===== src/rtl/turn_controller_if.sv =====
// Bundle between the turn controller and the game harness: raw buttons, switches and
// health in, latched actions and game status out.
interface turn_controller_if;
  logic       confirm1, confirm2;
  logic [2:0] sw1, sw2;
  logic [1:0] health1, health2;
  logic [2:0] action1, action2;
  logic       actionEnable;
  logic       isGameOver;
  logic [1:0] winner;
  logic [7:0] turnCount;

  modport master (
    output confirm1, confirm2, sw1, sw2, health1, health2,
    input  action1, action2, actionEnable, isGameOver, winner, turnCount
  );

  modport slave (
    input  confirm1, confirm2, sw1, sw2, health1, health2,
    output action1, action2, actionEnable, isGameOver, winner, turnCount
  );
endinterface


===== src/rtl/turn_controller.sv =====
// Two-player turn sequencer: debounced confirm buttons latch each player's action in turn,
// then a fixed-width enable strobe applies both and health decides whether the game ends.

module tc_debounce #(
  parameter int DEBOUNCE_CYCLES = 4
) (
  input  logic clk,
  input  logic reset,
  input  logic raw,
  output logic press
);
  localparam int CW = (DEBOUNCE_CYCLES > 1) ? $clog2(DEBOUNCE_CYCLES) : 1;

  logic          sync_a_q, sync_b_q;
  logic          level_q, level_d;
  logic          press_q, press_d;
  logic [CW-1:0] cnt_q, cnt_d;

  // cnt counts consecutive synced samples that disagree with the accepted level
  always_comb begin
    level_d = level_q;
    cnt_d   = '0;
    if (sync_b_q != level_q) begin
      if (cnt_q == CW'(DEBOUNCE_CYCLES - 1)) level_d = sync_b_q;
      else                                   cnt_d   = cnt_q + 1'b1;
    end
    press_d = level_d & ~level_q;
  end

  always_ff @(posedge clk) begin
    if (reset) begin
      sync_a_q <= 1'b0;
      sync_b_q <= 1'b0;
      level_q  <= 1'b0;
      press_q  <= 1'b0;
      cnt_q    <= '0;
    end else begin
      sync_a_q <= raw;
      sync_b_q <= sync_a_q;
      level_q  <= level_d;
      press_q  <= press_d;
      cnt_q    <= cnt_d;
    end
  end

  assign press = press_q;
endmodule

module turn_controller #(
  parameter int DEBOUNCE_CYCLES = 4,
  parameter int ENABLE_CYCLES   = 2,
  parameter int TURN_TIMEOUT    = 200
) (
  input logic               clk,
  input logic               reset,
  turn_controller_if.slave  bus
);
  localparam int CNT_MAX = (TURN_TIMEOUT > ENABLE_CYCLES) ? TURN_TIMEOUT : ENABLE_CYCLES;
  localparam int CNT_W   = $clog2(CNT_MAX + 1);
  localparam logic [2:0] ACT_AWAIT = 3'b010;

  typedef enum logic [2:0] {WAIT_P1, WAIT_P2, APPLY, SETTLE, OVER} state_e;

  logic [1:0]       press;
  logic [1:0][2:0]  sw_a_q, sw_b_q;

  state_e           state_q, state_d;
  logic [CNT_W-1:0] cnt_q, cnt_d;
  logic [2:0]       action1_q, action1_d, action2_q, action2_d;
  logic             enable_q, enable_d;
  logic             over_q, over_d;
  logic [1:0]       winner_q, winner_d;
  logic [7:0]       turn_q, turn_d;

  tc_debounce #(.DEBOUNCE_CYCLES(DEBOUNCE_CYCLES)) u_db [1:0] (
    .clk   (clk),
    .reset (reset),
    .raw   ({bus.confirm2, bus.confirm1}),
    .press (press)
  );

  always_comb begin
    state_d   = state_q;
    cnt_d     = cnt_q;
    action1_d = action1_q;
    action2_d = action2_q;
    enable_d  = enable_q;
    over_d    = over_q;
    winner_d  = winner_q;
    turn_d    = turn_q;
    case (state_q)
      // a press wins over a simultaneous timeout; presses from the other player just drop
      WAIT_P1: begin
        if (press[0] || cnt_q == CNT_W'(TURN_TIMEOUT - 1)) begin
          action1_d = press[0] ? sw_b_q[0] : ACT_AWAIT;
          state_d   = WAIT_P2;
          cnt_d     = '0;
        end else begin
          cnt_d = cnt_q + 1'b1;
        end
      end
      WAIT_P2: begin
        if (press[1] || cnt_q == CNT_W'(TURN_TIMEOUT - 1)) begin
          action2_d = press[1] ? sw_b_q[1] : ACT_AWAIT;
          state_d   = APPLY;
          enable_d  = 1'b1;
          cnt_d     = '0;
        end else begin
          cnt_d = cnt_q + 1'b1;
        end
      end
      APPLY: begin
        if (cnt_q == CNT_W'(ENABLE_CYCLES - 1)) begin
          enable_d = 1'b0;
          state_d  = SETTLE;
          cnt_d    = '0;
        end else begin
          cnt_d = cnt_q + 1'b1;
        end
      end
      SETTLE: begin
        turn_d = (turn_q == 8'hFF) ? turn_q : turn_q + 8'd1;
        if (bus.health1 == 2'b00 || bus.health2 == 2'b00) begin
          state_d  = OVER;
          over_d   = 1'b1;
          winner_d = {bus.health1 == 2'b00, bus.health2 == 2'b00};
        end else begin
          state_d = WAIT_P1;
          cnt_d   = '0;
        end
      end
      OVER:    state_d = OVER;
      default: state_d = WAIT_P1;
    endcase
  end

  always_ff @(posedge clk) begin
    if (reset) begin
      sw_a_q    <= '0;
      sw_b_q    <= '0;
      state_q   <= WAIT_P1;
      cnt_q     <= '0;
      action1_q <= ACT_AWAIT;
      action2_q <= ACT_AWAIT;
      enable_q  <= 1'b0;
      over_q    <= 1'b0;
      winner_q  <= 2'b00;
      turn_q    <= 8'd0;
    end else begin
      sw_a_q    <= {bus.sw2, bus.sw1};
      sw_b_q    <= sw_a_q;
      state_q   <= state_d;
      cnt_q     <= cnt_d;
      action1_q <= action1_d;
      action2_q <= action2_d;
      enable_q  <= enable_d;
      over_q    <= over_d;
      winner_q  <= winner_d;
      turn_q    <= turn_d;
    end
  end

  assign bus.action1      = action1_q;
  assign bus.action2      = action2_q;
  assign bus.actionEnable = enable_q;
  assign bus.isGameOver   = over_q;
  assign bus.winner       = winner_q;
  assign bus.turnCount    = turn_q;
endmodule


===== src/flat_wrapper.sv =====
// flat-port wrapper written by rule: the top's interface ports become plain ports
module turn_controller_flat 
#(
  parameter int DEBOUNCE_CYCLES = 4,
  parameter int ENABLE_CYCLES   = 2,
  parameter int TURN_TIMEOUT    = 200
)
  (clk, reset, bus_confirm1, bus_confirm2, bus_sw1, bus_sw2, bus_health1, bus_health2, bus_action1, bus_action2, bus_actionEnable, bus_isGameOver, bus_winner, bus_turnCount);
  turn_controller_if bus_i ();
  input logic clk;
  input logic reset;
  input wire logic [$bits(bus_i.confirm1)-1:0] bus_confirm1;
  input wire logic [$bits(bus_i.confirm2)-1:0] bus_confirm2;
  input wire logic [$bits(bus_i.sw1)-1:0] bus_sw1;
  input wire logic [$bits(bus_i.sw2)-1:0] bus_sw2;
  input wire logic [$bits(bus_i.health1)-1:0] bus_health1;
  input wire logic [$bits(bus_i.health2)-1:0] bus_health2;
  output wire logic [$bits(bus_i.action1)-1:0] bus_action1;
  output wire logic [$bits(bus_i.action2)-1:0] bus_action2;
  output wire logic [$bits(bus_i.actionEnable)-1:0] bus_actionEnable;
  output wire logic [$bits(bus_i.isGameOver)-1:0] bus_isGameOver;
  output wire logic [$bits(bus_i.winner)-1:0] bus_winner;
  output wire logic [$bits(bus_i.turnCount)-1:0] bus_turnCount;
  assign bus_i.confirm1 = bus_confirm1;
  assign bus_i.confirm2 = bus_confirm2;
  assign bus_i.sw1 = bus_sw1;
  assign bus_i.sw2 = bus_sw2;
  assign bus_i.health1 = bus_health1;
  assign bus_i.health2 = bus_health2;
  assign bus_action1 = bus_i.action1;
  assign bus_action2 = bus_i.action2;
  assign bus_actionEnable = bus_i.actionEnable;
  assign bus_isGameOver = bus_i.isGameOver;
  assign bus_winner = bus_i.winner;
  assign bus_turnCount = bus_i.turnCount;
  turn_controller #(.DEBOUNCE_CYCLES(DEBOUNCE_CYCLES), .ENABLE_CYCLES(ENABLE_CYCLES), .TURN_TIMEOUT(TURN_TIMEOUT)) u_core (.clk(clk), .reset(reset), .bus(bus_i));
endmodule

===== config.mk =====
export PLATFORM = ihp-sg13g2
export DESIGN_NAME = turn_controller_flat
export DESIGN_NICKNAME = d
export VERILOG_FILES = /design/src/rtl/turn_controller_if.sv /design/src/rtl/turn_controller.sv /design/src/flat_wrapper.sv
export SDC_FILE = /design/constraint.sdc
export NUM_CORES = 1
export LEC_CHECK = 0
export BUFFER_PORTS_ARGS = -buffer_cell sg13g2_buf_2
export CAP_MARGIN = 10
export CORE_ASPECT_RATIO = 1.75
export CORE_MARGIN = 18
export CORE_UTILIZATION = 63
export CTS_BUF_LIST = sg13g2_buf_8
export DETAILED_ROUTE_END_ITERATION = 10
export PLACE_DENSITY = 0.89
export REMOVE_ABC_BUFFERS = 1
export SLEW_MARGIN = 30
export SYNTH_ARGS = -nofsm -noshare
export SYNTH_HDL_FRONTEND = slang
export SYNTH_SLANG_ARGS = --single-unit
export TNS_END_PERCENT = 1

===== constraint.sdc =====
create_clock -name clk -period 2.35 [get_ports clk]
set_input_delay 0.3525 -clock clk [delete_from_list [all_inputs] [get_ports clk]]
set_output_delay 0.3525 -clock clk [all_outputs]
set_load 0.005 [all_outputs]

# Word-level counts from Yosys, hierarchy flattened
# Index checks and enable logic that the tools add are counted.
dict set report op_classes {
  add_sub_neg 4
  multipliers 0
  n_div 0
  n_lt_le_gt_ge 0
  n_eq_ne 15
  shift 0
  muxes 19
  bitwise_logic 7
  n_reduce_logical 17
}
# operator count
set op_table {}
lappend op_table {{8-bit 2-to-1 mux} 4}
lappend op_table {{8-bit case mux with 4 select lines} 1}
lappend op_table {{3-bit 2-to-1 mux} 6}
lappend op_table {{8-bit by 1-bit adder with 8-bit output, second input constant} 2}
lappend op_table {{8-bit equality test, second input constant} 2}
lappend op_table {{3-bit case mux with 5 select lines} 1}
lappend op_table {{2-bit AND reduction} 5}
lappend op_table {{8-bit by 1-bit equality test with 1-bit output, second input constant} 1}
lappend op_table {{3-bit by 2-bit equality test with 1-bit output, second input constant} 2}
lappend op_table {{1-bit 2-to-1 mux} 6}
lappend op_table {{2-bit by 1-bit inequality test with 1-bit output, second input constant} 3}
lappend op_table {{3-bit AND reduction} 2}
lappend op_table {{3-bit OR reduction} 2}
lappend op_table {{1-bit inverter} 5}
lappend op_table {{2-bit by 1-bit adder with 2-bit output, second input constant} 2}
lappend op_table {{2-bit equality test, second input constant} 2}
lappend op_table {{2-bit logical NOT} 2}
lappend op_table {{4-bit nonzero test} 1}
lappend op_table {{3-bit by 1-bit equality test with 1-bit output, second input constant} 1}
lappend op_table {{3-bit equality test, second input constant} 1}
lappend op_table {{3-bit logical NOT} 1}
lappend op_table {{1-bit logical OR} 3}
lappend op_table {{1-bit bitwise AND} 2}
lappend op_table {{1-bit inequality test} 2}
lappend op_table {{3 further kinds} 3}
dict set report word_totals {
  reg_bits 53
  latch_bits 0
  ram_bits 0
  mem_bits_ro 0
  wordCells 84
  mem_count 0
}

# Logic depth before layout (Yosys ltp)
# Gate-level depths: netlist of the first run.
dict set report depth {
  depth_word 4
  ltp_mapped 7
  depth_no_buf 5
}

# Hierarchy
# Synthesis of the first run repeated with hierarchy kept, for this count alone.
dict set report unflattened {
  hier_cells 237
  hier_area_um2 4307.2
}
# mod n_inst cells_per_inst area_per_inst_um2
set by_module_without_submodules {}
lappend by_module_without_submodules {turn_controller 1 199 3476.2}
lappend by_module_without_submodules {tc_debounce 2 19 415.5}

# Least setup slack after synthesis of the first run
# OpenSTA, ideal clock, no wires.
dict set report synth_path {
  kind {register -> register}
  from {register u_core.cnt_q[1]}
  to {register u_core.cnt_q[2]}
  setup_time_ns 0.119
  arrival_ns 0.961
  required_time_ns 2.231
  path_slack_ns 1.270
  stages_incl_launch_ff 7
  path_buffers 1
  period_less_slack_ns 1.080
  cell_sequence {dfrbpq_1 nand4_1 or4_1 buf_4 a22oi_1 a22oi_1 a21o_1}
}
dict set report synth_via {
  elab_chain_len 4
  word_cells_on_any_way 9
  classes_between {add/sub: 1; eq/ne: 2; mux: 4; reduce/logical: 2}
}
# element line_no
set synth_lines {}
lappend synth_lines {{start, declared} turn_controller.sv:68} ;# logic [CNT_W-1:0] cnt_q, cnt_d;
lappend synth_lines {{start signal, assigned} turn_controller.sv:153} ;# cnt_q <= cnt_d;
lappend synth_lines {{parallel branches: the longest is 3 deep, another holds 8-bit by 1-bit adder with 8-bit output} -}
lappend synth_lines {{8-bit case mux with 4 select lines (*)} turn_controller.sv:91} ;# case (state_q)
# Mark *: on every way between the ends.
# A chain may end at the register's enable or synchronous reset.

# Final worst setup path of the first run
dict set report layout_path {
  from {register u_core.cnt_q[0]}
  to {register u_core.cnt_q[2]}
}
# Same word-level chain as after synthesis.

==> impl_results.md, run 1 <==
* Cell count after synthesis at 239
* Arr. time, crit path at about 1400 ps
* Power Density at 347 nW/um^2
* Row count at 28
* Largest net degree at the start of global routing at 9
* Area occupied by multi-input gates at between 1500 and 2000 um^2
* Total die area at 14400 um^2
* Clk sinks at 53
* Cts repair resizes at 0
* Fin nets at 348
* Crit Path Class: reg2reg
* Initial antenna violation count at 0
* DR DRC count at 0
* Hold/Removal Path Class: reg2reg
* Fmax at 751 MHz
* Largest family of logic cells by synthesized area: simple AND/OR/NAND/NOR gates
* Min Clock Period, post-route at 1330 ps
* Final ANT Viol Nets at 0
* Hold path depth at 1
* Largest cells by area after synthesis: dfrbpq_1 60%, nor3_1 4.4%, xnor2_1 4.0%
* Max_slew headroom at 89.2%
* Sum Neg Setup Slack at 0 ps
* Fraction of synthesized area in multiplexers at 0%
* Xor/xnor share of the synthesized area at ~4.7%
* Total GRT Usage at 7.49%
* Number of global-route vias before repair at 1771
* Path depth of the worst reg2reg path at 5
* Root buffer cell: buf_8
* Syn. warnings at 1
* Max-fanout violation count at 0
* Core area at 6600 um^2
* Syn Area/Cell at between 15 and 20 um^2
* Pleak at 111 nW
* Simple-gate portion of the synthesized area at 23.5%
* Initial Util at about two thirds
* Setup violators final at 0
* Remaining Overflow, GRT at 0
* CTS Hold Buffers Added at 0
* FILL cells at about 280
* CP endpoint kind: register
* Actual slew at the worst max-slew pin at 271 ps
* Vias/cell at 5.65
* Dpl hpwl at 5480 um
* Fraction of layout cells with a size suffix above 1 at 12.8%
* Register area share after synthesis at 60.0%
* Setup repair after global routing missed its margin: no
* Io pins at 32
* First-pass GRT wire length at 11300 um
* Well Taps at 0
* Clock skew at 2.82 ps
* P&R area growth vs syn at 20.4%
* Initial DRC Count at ~140
* Worst hold slack at 257 ps
* Via count at 1893
* Final Hold Fails at 0
* Sequential cell area at 2600 um^2
* Clock-pin slew on the worst setup and hold paths at 30 ps
* Pre-antenna DRT Iters at 4
* Critical path startpoint category: register
* Yosys top cell by area: dfrbpq_1
* Diode count at 0
* Final Slew Violations at 0
* Synth Flop Type: dfrbpq_1
* TritonCTS clock tree: built
* Worst-path maximum fanout at 7
* Final Power at 1.81 mW
* H-Tree Level Count at 3
* Synth Cell Area at between 4000 and 5000 um^2
* Worst Path Required at 2410 ps
* IO Port Bufs at 31
* Synth cell types at 29
* Postcts setup bufs at 0
* Avg WL per Cell at around 21 um
* Final WL at 7150 um
* Synth Register Bits at 53
* Max_cap viols at 0
* Top cell type's share of synthesized area at 60.0%
* Most instantiated cells after synthesis: 53 x dfrbpq_1, 21 x nor3_1, 18 x nand2_1, 18 x nor2b_1
* Outcome: complete, no violations
* Compound-Gate Fraction of Synth Area at 7.70%
* Crit share post-route at between 50% and 60%
* CTS Buffer Depth at 2
* Die Y at 146 um
* Max VDD drop at ~4.7 mV
* CTS buffer count at 9
* Clock Latency Late Sink at about 170 ps
* RD Place Congestion at approximately 0.47
* Die width at 98.7 um
* Most common cell in the netlist: dfrbpq_1
## power breakdown
group	internal (mW)	total [mW]	switching (mW)
clock network	0.286	0.495	0.210
registers	1.24	1.25	0.00942
logic	0.0269	0.0659	0.0390
total	1.55	1.81	0.258
## kinds of logic after synthesis
group,Yosys count
AOI/OAI and AO/OA,32
xor gates and xnor gates,14
buffers and inverters,26
DFF,53
other,1
and+or+nand+nor,113
## per-layer routing
metal	part of all wire, %	track usage (%)	up-vias	wire length [um]
Metal1	-	-	989	-
Metal2	62	22.4	814	4460
Metal3	30	8.54	90	2140
Metal4	7.8	0.462	0	556
Metal5	0	0	-	0
## state kept, by name (all words and copies together) (netlist names)
signal	count
u_core.sw_a_q	6
u_core.bus.actionEnable	1
u_core.bus.action1	3
u_core.u_db.press	2
u_core.u_db.sync_a_q	2
u_core.bus.isGameOver	1
u_core.u_db.sync_b_q	2
u_core.u_db.cnt_q	4
u_core.u_db.level_q	2
u_core.state_q	3
u_core.bus.action2	3
u_core.bus.winner	2
u_core.bus.turnCount	8
u_core.sw_b_q	6
u_core.cnt_q	8
## critical path, cell delays in order (launching register included)
cell	delay, ps
dfrbpq_1	250
nand4_1	190
or4_1	300
a22oi_1	200
a22oi_1	150
a21o_1	130
## through the flow
step / utilization [%] / instance area [um^2] / setup WS [ps] / std cells
floorplan: - / 4620 / 1230 / 281
detailed placement: 75.5 / 4980 / 1040 / 323
global placement: 75.5 / 4980 / 1080 / 323
finish: 78.9 / 5210 / 1020 / 335
global route: 78.9 / 5210 / 987 / 335
CTS: 78.9 / 5210 / 1060 / 335
## layout by cell type (no fill, tap or decap)
cell,n
a21o_1,4
a21oi_1,12
a221oi_1,2
a22oi_1,10
and2_1,2
buf_1,11
buf_2,31
buf_8,9
dfrbpq_1,53
inv_1,19
nand2_1,18
nand2_2,1
nand2b_1,3
nand3_1,12
nand3b_1,2
nand4_1,3
nor2_1,16
nor2b_1,18
nor3_1,21
nor3_2,1
nor4_1,6
nor4_2,1
o21ai_1,4
or2_1,7
or3_1,1
or4_1,1
tiehi,53
xnor2_1,12
xor2_1,2
## area by class of cell
cell class | count | share of cell area [%]
multi-input combinational | 159 | 29.8
clock inverter | 3 | 0.313
timing repair buffer | 42 | 6.93
sequential | 53 | 49.8
tie | 53 | 7.38
clock buffer | 9 | 4.07
inverter | 16 | 1.67
## final timing paths
check                                       from          endpoint  slack [ps]
worst max register to register   u_core.cnt_q[0]   u_core.cnt_q[2]        1020
worst min register to register  u_core.sw_a_q[2]  u_core.sw_b_q[2]         260
worst min-delay path            u_core.sw_a_q[2]  u_core.sw_b_q[2]         260
worst max-delay path             u_core.cnt_q[0]   u_core.cnt_q[2]        1020
No activity file was read; power rests on OpenSTA's default activity.
==> run 2: changes to the inputs <==
- CORE_UTILIZATION: 63 -> 53
- PLACE_DENSITY: 0.89 -> 0.79
- clock period: 2.35 -> 1.22 ns (I/O delays scaled with it)
==> impl_results.md, run 2 (same netlist as run 1, synthesis figures left out) <==
* Outcome: complete, no violations
* CP endpoint kind: register
* Grt Metal4 use at 0.181% (-0.28 points)
* Clock skew at 2.14 ps (-0.674 ps)
* Most used routing layer: Metal2
* CP delay by family, top: simple AND/OR/NAND/NOR gates
* Metal3 Use GR at 7.34% (-1.2 points)
* Max_cap viols at 0 (unchanged)
* Crit Path Class: reg2reg
* Diode count at 0 (unchanged)
* GR Util Metal2 at 18.4% (-4.1 points)
* Sequential Power Share at 68.9% (about the same)
* Final Instance Area at 5260 um^2 (+0.91%)
* CTS Buffer Depth at 2 (unchanged)
* RD Place Congestion at 0.485 (+4.1%)
* Row count at 31 (+11%)
* Clock-pin slew on the worst setup and hold paths at 30 ps (about the same)
* Final Hold Fails at 0 (unchanged)
* CP endpoint: u_core.cnt_q[1]
* Max-fanout violation count at 0 (unchanged)
* Worst r2r dst: u_core.cnt_q[1]
* Core area at 7930 um^2 (+20%)
* Final WL at 6500 um (-9.1%)
* Path depth of the worst reg2reg path at 5 (unchanged)
* Power Density at 661 nW/um^2 (+91%)
* Fraction of layout cells with a size suffix above 1 at 13.2% (+0.36 points)
* P&R area growth vs syn at 21.4%
* Die width at 104 um (+5.7%)
* H-Tree Level Count at 3 (unchanged)
* CP startpoint: u_core.state_q[0]
* Setup violators final at 0 (unchanged)
* Clock Latency Late Sink at 170 ps (about the same)
* Setup repair after global routing missed its margin: no
* Placed Area at 5030 um^2 (+0.95%)
* CTS buffer count at 9 (unchanged)
* Initial antenna violation count at 0 (unchanged)
* Sw power at 488 uW (+89%)
* Postcts setup bufs at 0 (unchanged)
* Pleak at 190 nW (+70%)
* Slowest-stage cell, CP: nor3_1
* DR DRC count at 0 (unchanged)
* Initial Util at 54.6% (-11 points)
* CP cell instances: inv_1, nor3_1, a22oi_1, a221oi_1, nand2b_1
* Final Slew Violations at 0 (unchanged)
* Initial DRC Count at 69 (-50%)
* Arr. time, crit path at 1200 ps (-190 ps)
* Logic pwr share at 3.9% (+0.3 points)
* Hold wc startpoint: bus_sw1[0]
* Largest net degree at the start of global routing at 9 (unchanged)
* Remaining Overflow, GRT at 0 (unchanged)
* FILL cells at 399 (+40%)
* Via count at 1789 (-5.5%)
* CP peak stage delay at 270 ps (-30 ps)
* Buf+Inv Stages, Crit Path at 1 (+1)
* Sum Neg Setup Slack at 0 ps (unchanged)
* Flop2flop setup slack at 80 ps (-940 ps)
* Switching portion of total power at 14.0% (-0.23 points)
* Die Y at 156 um (+6.8%)
* Dpl hpwl at 5240 um (-4.4%)
* Number of global-route vias before repair at 1796 (+1.4%)
* Min Clock Period, post-route at 1140 ps (-188 ps)
* Clk pwr share at 27.2% (-0.2 points)
* Vias/cell at 5.25 (-7.2%)
* First-pass GRT wire length at 10900 um (-3.5%)
* Worst-path maximum fanout at 5 (-2)
* Max VDD drop at 11.5 mV (+140%)
* Worst Path Required at 1270 ps (-1140 ps)
* IO Port Bufs at 31 (unchanged)
* TritonCTS clock tree: built
* Worst r2r src: u_core.state_q[0]
* Final Util at 66.3% (-13 points)
* Final ANT Viol Nets at 0 (unchanged)
* Fin nets at 354 (+1.7%)
* Hold/Removal Path Class: in2reg
* Well Taps at 0 (unchanged)
* Actual slew at the worst max-slew pin at 284 ps (+13.6 ps)
* Total GRT Usage at 6.10% (-1.4 points)
* Most frequent cells in the layout: 53 x dfrbpq_1, 53 x tiehi, 33 x buf_2
* P_int at 2.99 mW (+93%)
* Root buffer cell: buf_8
* Crit share post-route at 93.7% (+37 points)
* Clk sinks at 53 (unchanged)
* Avg WL per Cell at 19.0 um (-11%)
* Total die area at 16200 um^2 (+13%)
* Io pins at 32 (unchanged)
* Pre-antenna DRT Iters at 4 (unchanged)
* Critical path startpoint category: register
* Fmax at 875 MHz (+16%)
* Max_slew headroom at 88.7% (-0.54 points)
* WP depth at 5 (unchanged)
## run 2: changes by cell type in the layout (fill, tap and decap cells not counted), sizes merged
cell | previous run | this run
buf | 51 | 57
## run 2: final cells by class
class	instances	area [um^2]	share of cell area, %
Inverter	16	87.1	1.66
Clock buffer	9	212	4.04
Timing Repair Buffer	48	408	7.76
Multi-Input combinational cell	159	1550	29.6
Tie cell	53	385	7.31
Sequential cell	53	2600	49.4
Clock inverter	3	16.3	0.310
## run 2: what timing repair did
item | 4_1_cts | 5_1_grt
hold buffers | 0 | 0
gates resized for setup | 0 | 0
setup endpoints to repair | 0 | 7
hold endpoints to repair | 0 | 0
## run 2: metrics by stage
stage / hold slack (ps) / std cells / worst slack, ps / power (mW)
after floorplan: 236 / 281 / 99.9 / 2.49
after global placement: 248 / 329 / 104 / 2.55
after detailed placement: 250 / 329 / 51.0 / 2.55
after CTS: 150 / 341 / 42.3 / 3.51
after global routing: 144 / 341 / 5.88 / 3.60
final: 161 / 341 / 76.6 / 3.48
## run 2: power by group through the flow
stage / Clock (mW) / Sequential, mW / Combinational [mW]
2_1_floorplan: 0 / 2.42 / 0.0749
3_3_place_gp: 0 / 2.42 / 0.129
3_5_place_dp: 0 / 2.42 / 0.131
4_1_cts: 0.978 / 2.40 / 0.132
5_1_grt: 1.05 / 2.40 / 0.151
6_report: 0.948 / 2.40 / 0.135
## run 2: worst min-delay path by stage
stage | endpoint | slack [ps] | depth (start not counted)
floorplan | u_core.bus.actionEnable | 240 | 1
global placement | u_core.sw_b_q[0] | 250 | 1
detailed placement | u_core.sw_b_q[5] | 250 | 1
CTS | u_core.sw_a_q[1] | 150 | 2
global route | u_core.sw_a_q[1] | 140 | 2
finish | u_core.sw_a_q[0] | 160 | 2
## run 2: metal layers
metal   wire length [um]  part of all wire (%)  vias to the layer above
Metal1                 -                     -                     1008
Metal3              2150                    33                       59
Metal5                 0                     0                        -
Metal2              4050                    62                      722
Metal4               294                   4.5                        0
==> run 3: changes to the inputs <==
- PLACE_DENSITY: 0.79 -> 0.8
- SYNTH_HIERARCHICAL: not set -> 1
==> impl_results.md, run 3 <==
* Outcome: complete, no violations
* Fraction of layout cells with a size suffix above 1 at 14.2% (+0.96 points)
* Hold/Removal Path Class: in2reg
* Fmax at 857 MHz (-2.0%)
* CTS Buffer Depth at 2 (unchanged)
* Synth Flop Type: dfrbpq_1
* Largest cells by area after synthesis: dfrbpq_1 60%, xnor2_1 5.7%, nor3_1 4.4%
* Xor/xnor share of the synthesized area at 5.73% (+1.0 points)
* Cell count after synthesis at 237 (-0.84%)
* Buf+Inv Stages, Crit Path at 1 (unchanged)
* Total die area at 16200 um^2 (-0.39%)
* WP depth at 6 (+1)
* Register area share after synthesis at 60.3% (+0.33 points)
* H-Tree Level Count at 3 (unchanged)
* First-pass GRT wire length at 10500 um (-3.8%)
* Final Hold Fails at 0 (unchanged)
* RD Place Congestion at 0.460 (-5.2%)
* FILL cells at 388 (-2.8%)
* Initial Util at 54.3% (-0.30 points)
* Final ANT Viol Nets at 0 (unchanged)
* Initial antenna violation count at 0 (unchanged)
* Well Taps at 0 (unchanged)
* Min Clock Period, post-route at 1170 ps (+23.7 ps)
* Largest net degree at the start of global routing at 9 (unchanged)
* CP peak stage delay at 250 ps (-20 ps)
* Area occupied by multi-input gates at 1540 um^2 (-0.93%)
* CP endpoint kind: register
* Clock skew at 2.30 ps (+0.156 ps)
* Slowest-stage cell, CP: and4_2
* Critical path startpoint category: register
* P&R area growth vs syn at 21.9%
* Final cell count without fillers at 339 (-0.59%)
* Placed Area at 5010 um^2 (-0.40%)
* Final Instance Area at 5250 um^2 (-0.14%)
* TritonCTS clock tree: built
* Pleak at 191 nW (+0.84%)
* Max_cap viols at 0 (unchanged)
* Via count at 1737 (-2.9%)
* Initial DRC Count at 109 (+58%)
* Avg WL per Cell at 18.9 um (-0.65%)
* Sequential cell area at 2600 um^2 (+0.14%)
* Worst-path maximum fanout at 7 (+2)
* Root buffer cell: buf_8
* Setup violators final at 0 (unchanged)
* Power Density at 651 nW/um^2 (-1.5%)
* Arr. time, crit path at 1220 ps (+20 ps)
* Top cell type's share of synthesized area at 60.3% (+0.33 points)
* Crit share post-route at 95.7% (+1.9 points)
* Clock Latency Late Sink at 170 ps (about the same)
* DR DRC count at 0 (unchanged)
* Most common cell in the netlist: dfrbpq_1
* Final WL at 6420 um (-1.2%)
* Max VDD drop at 8.89 mV (-23%)
* Max-fanout violation count at 0 (unchanged)
* Most instantiated cells after synthesis: 53 x dfrbpq_1, 21 x nor3_1, 18 x nor2b_1
* Diode count at 0 (unchanged)
* Compound-Gate Fraction of Synth Area at 7.54% (-0.16 points)
* Actual slew at the worst max-slew pin at 259 ps (-25.3 ps)
* Hold path depth at 2 (unchanged)
* Final Slew Violations at 0 (unchanged)
* Synth cell types at 27 (-6.9%)
* Final Power at 3.42 mW (-1.7%)
* Worst Path Required at 1270 ps (about the same)
* Largest family of logic cells by synthesized area: simple AND/OR/NAND/NOR gates
* Syn Area/Cell at 18.2 um^2 (+0.29%)
* Most frequent cells in the layout: 53 x tiehi, 51 x dfrbpq_1, 32 x buf_2
* Fin nets at 352 (-0.56%)
* Die width at 104 um (-0.18%)
* Number of global-route vias before repair at 1752 (-2.4%)
* Total GRT Usage at 6.06% (-0.039 points)
* Pre-antenna DRT Iters at 4 (unchanged)
* Dpl hpwl at 5050 um (-3.6%)
* CTS Hold Buffers Added at 0 (unchanged)
* Remaining Overflow, GRT at 0 (unchanged)
* Synth Register Bits at 53 (unchanged)
* Row count at 31 (unchanged)
* IO Port Bufs at 31 (unchanged)
* Max_slew headroom at 89.7% (+1.0 points)
* Path depth of the worst reg2reg path at 6 (+1)
* Synth Cell Area at 4310 um^2 (-0.54%)
* Core area at 7930 um^2 (unchanged)
* CP cell instances: nor3_2, and4_2, o21ai_1, a221oi_1, buf_2, nor3_1
* Clock-pin slew on the worst setup and hold paths at 30 ps (about the same)
* Yosys top cell by area: dfrbpq_1
* CP delay by family, top: simple AND/OR/NAND/NOR gates
* Fraction of synthesized area in multiplexers at 0% (unchanged)
* Vias/cell at 5.12 (-2.3%)
* CTS buffer count at 9 (unchanged)
* Clk sinks at 53 (unchanged)
* Crit Path Class: reg2reg
* Io pins at 32 (unchanged)
* Syn. warnings at 6 (+5)
* Dpl cells at 327 (-0.61%)
* Most common library cell in the layout ignoring fill and taps: tiehi
* Die Y at 155 um (-0.21%)
* Simple-gate portion of the synthesized area at 22.3% (-1.2 points)
* Postcts setup bufs at 0 (unchanged)
[run 3: area by class of cell]
class                   instances  share of cell area, %
clock buffers                   9                   4.04
multi-input cells             156                   29.3
repair buffers                 48                   7.74
clock inverters                 3                  0.311
tie cells                      53                   7.32
inverters                      17                   1.76
flip-flops and latches         53                   49.5
[run 3: through the flow]
step | utilization [%] | setup WS, ps | TNS, ps | hold WS, ps
6_report | 66.2 | 52.9 | 0 | 162
5_1_grt | 66.2 | -4.49 | -8.17 | 142
4_1_cts | 66.1 | 20.8 | 0 | 149
3_5_place_dp | 63.2 | 27.9 | 0 | 249
3_3_place_gp | 63.2 | 87.3 | 0 | 247
2_1_floorplan | - | 60.1 | 0 | 236
[run 3: worst register-to-register path, stage delays in order (launching register included)]
cell	delay [ps]
dfrbpq_2	200
nor3_2	150
and4_2	250
o21ai_1	90
a221oi_1	140
buf_2	150
nor3_1	60
[run 3: power breakdown]
part / internal [mW] / total [mW] / switching, mW
Sequential: 2.38 / 2.38 / 0.00797
Combinational: 0.0383 / 0.0917 / 0.0533
Clock: 0.550 / 0.945 / 0.395
Total: 2.96 / 3.42 / 0.457
[run 3: cells by family (layout without fill, tap and decap cells)]
family,Yosys count,count (layout)
and+or+nand+nor,107,107
DFF,53,53
AOI/OAI and AO/OA,32,32
buffers and inverters,25,77
xor gates and xnor gates,17,17
other,3,53
[run 3: timing repair]
action / in CTS / in global routing
setup endpoints to repair: 0 / 13
gates resized for setup: 0 / 4
endpoints found under the hold margin: 0 / 0
[run 3: layer usage]
metal   up-vias  GRT usage (%)  wire length (um)  part of all wire [%]
Metal1      992              -                 -                     -
Metal2      713           18.3              4100                    64
Metal3       32           7.29              2110                    33
Metal4        0          0.121               202                   3.1
Metal5        -              0                 0                     0
[run 3: path summary, 6_finish.rpt]
check | slack [ps] | to | start
hold reg to reg | 260 | u_core/sw_b_q[2] | u_core/sw_a_q[2]
hold / removal | 160 | u_core/sw_a_q[4] | bus_sw2[1]
setup reg to reg | 50 | u_core/cnt_q[4] | u_core/cnt_q[4]
setup / recovery | 50 | u_core/cnt_q[4] | u_core/cnt_q[4]
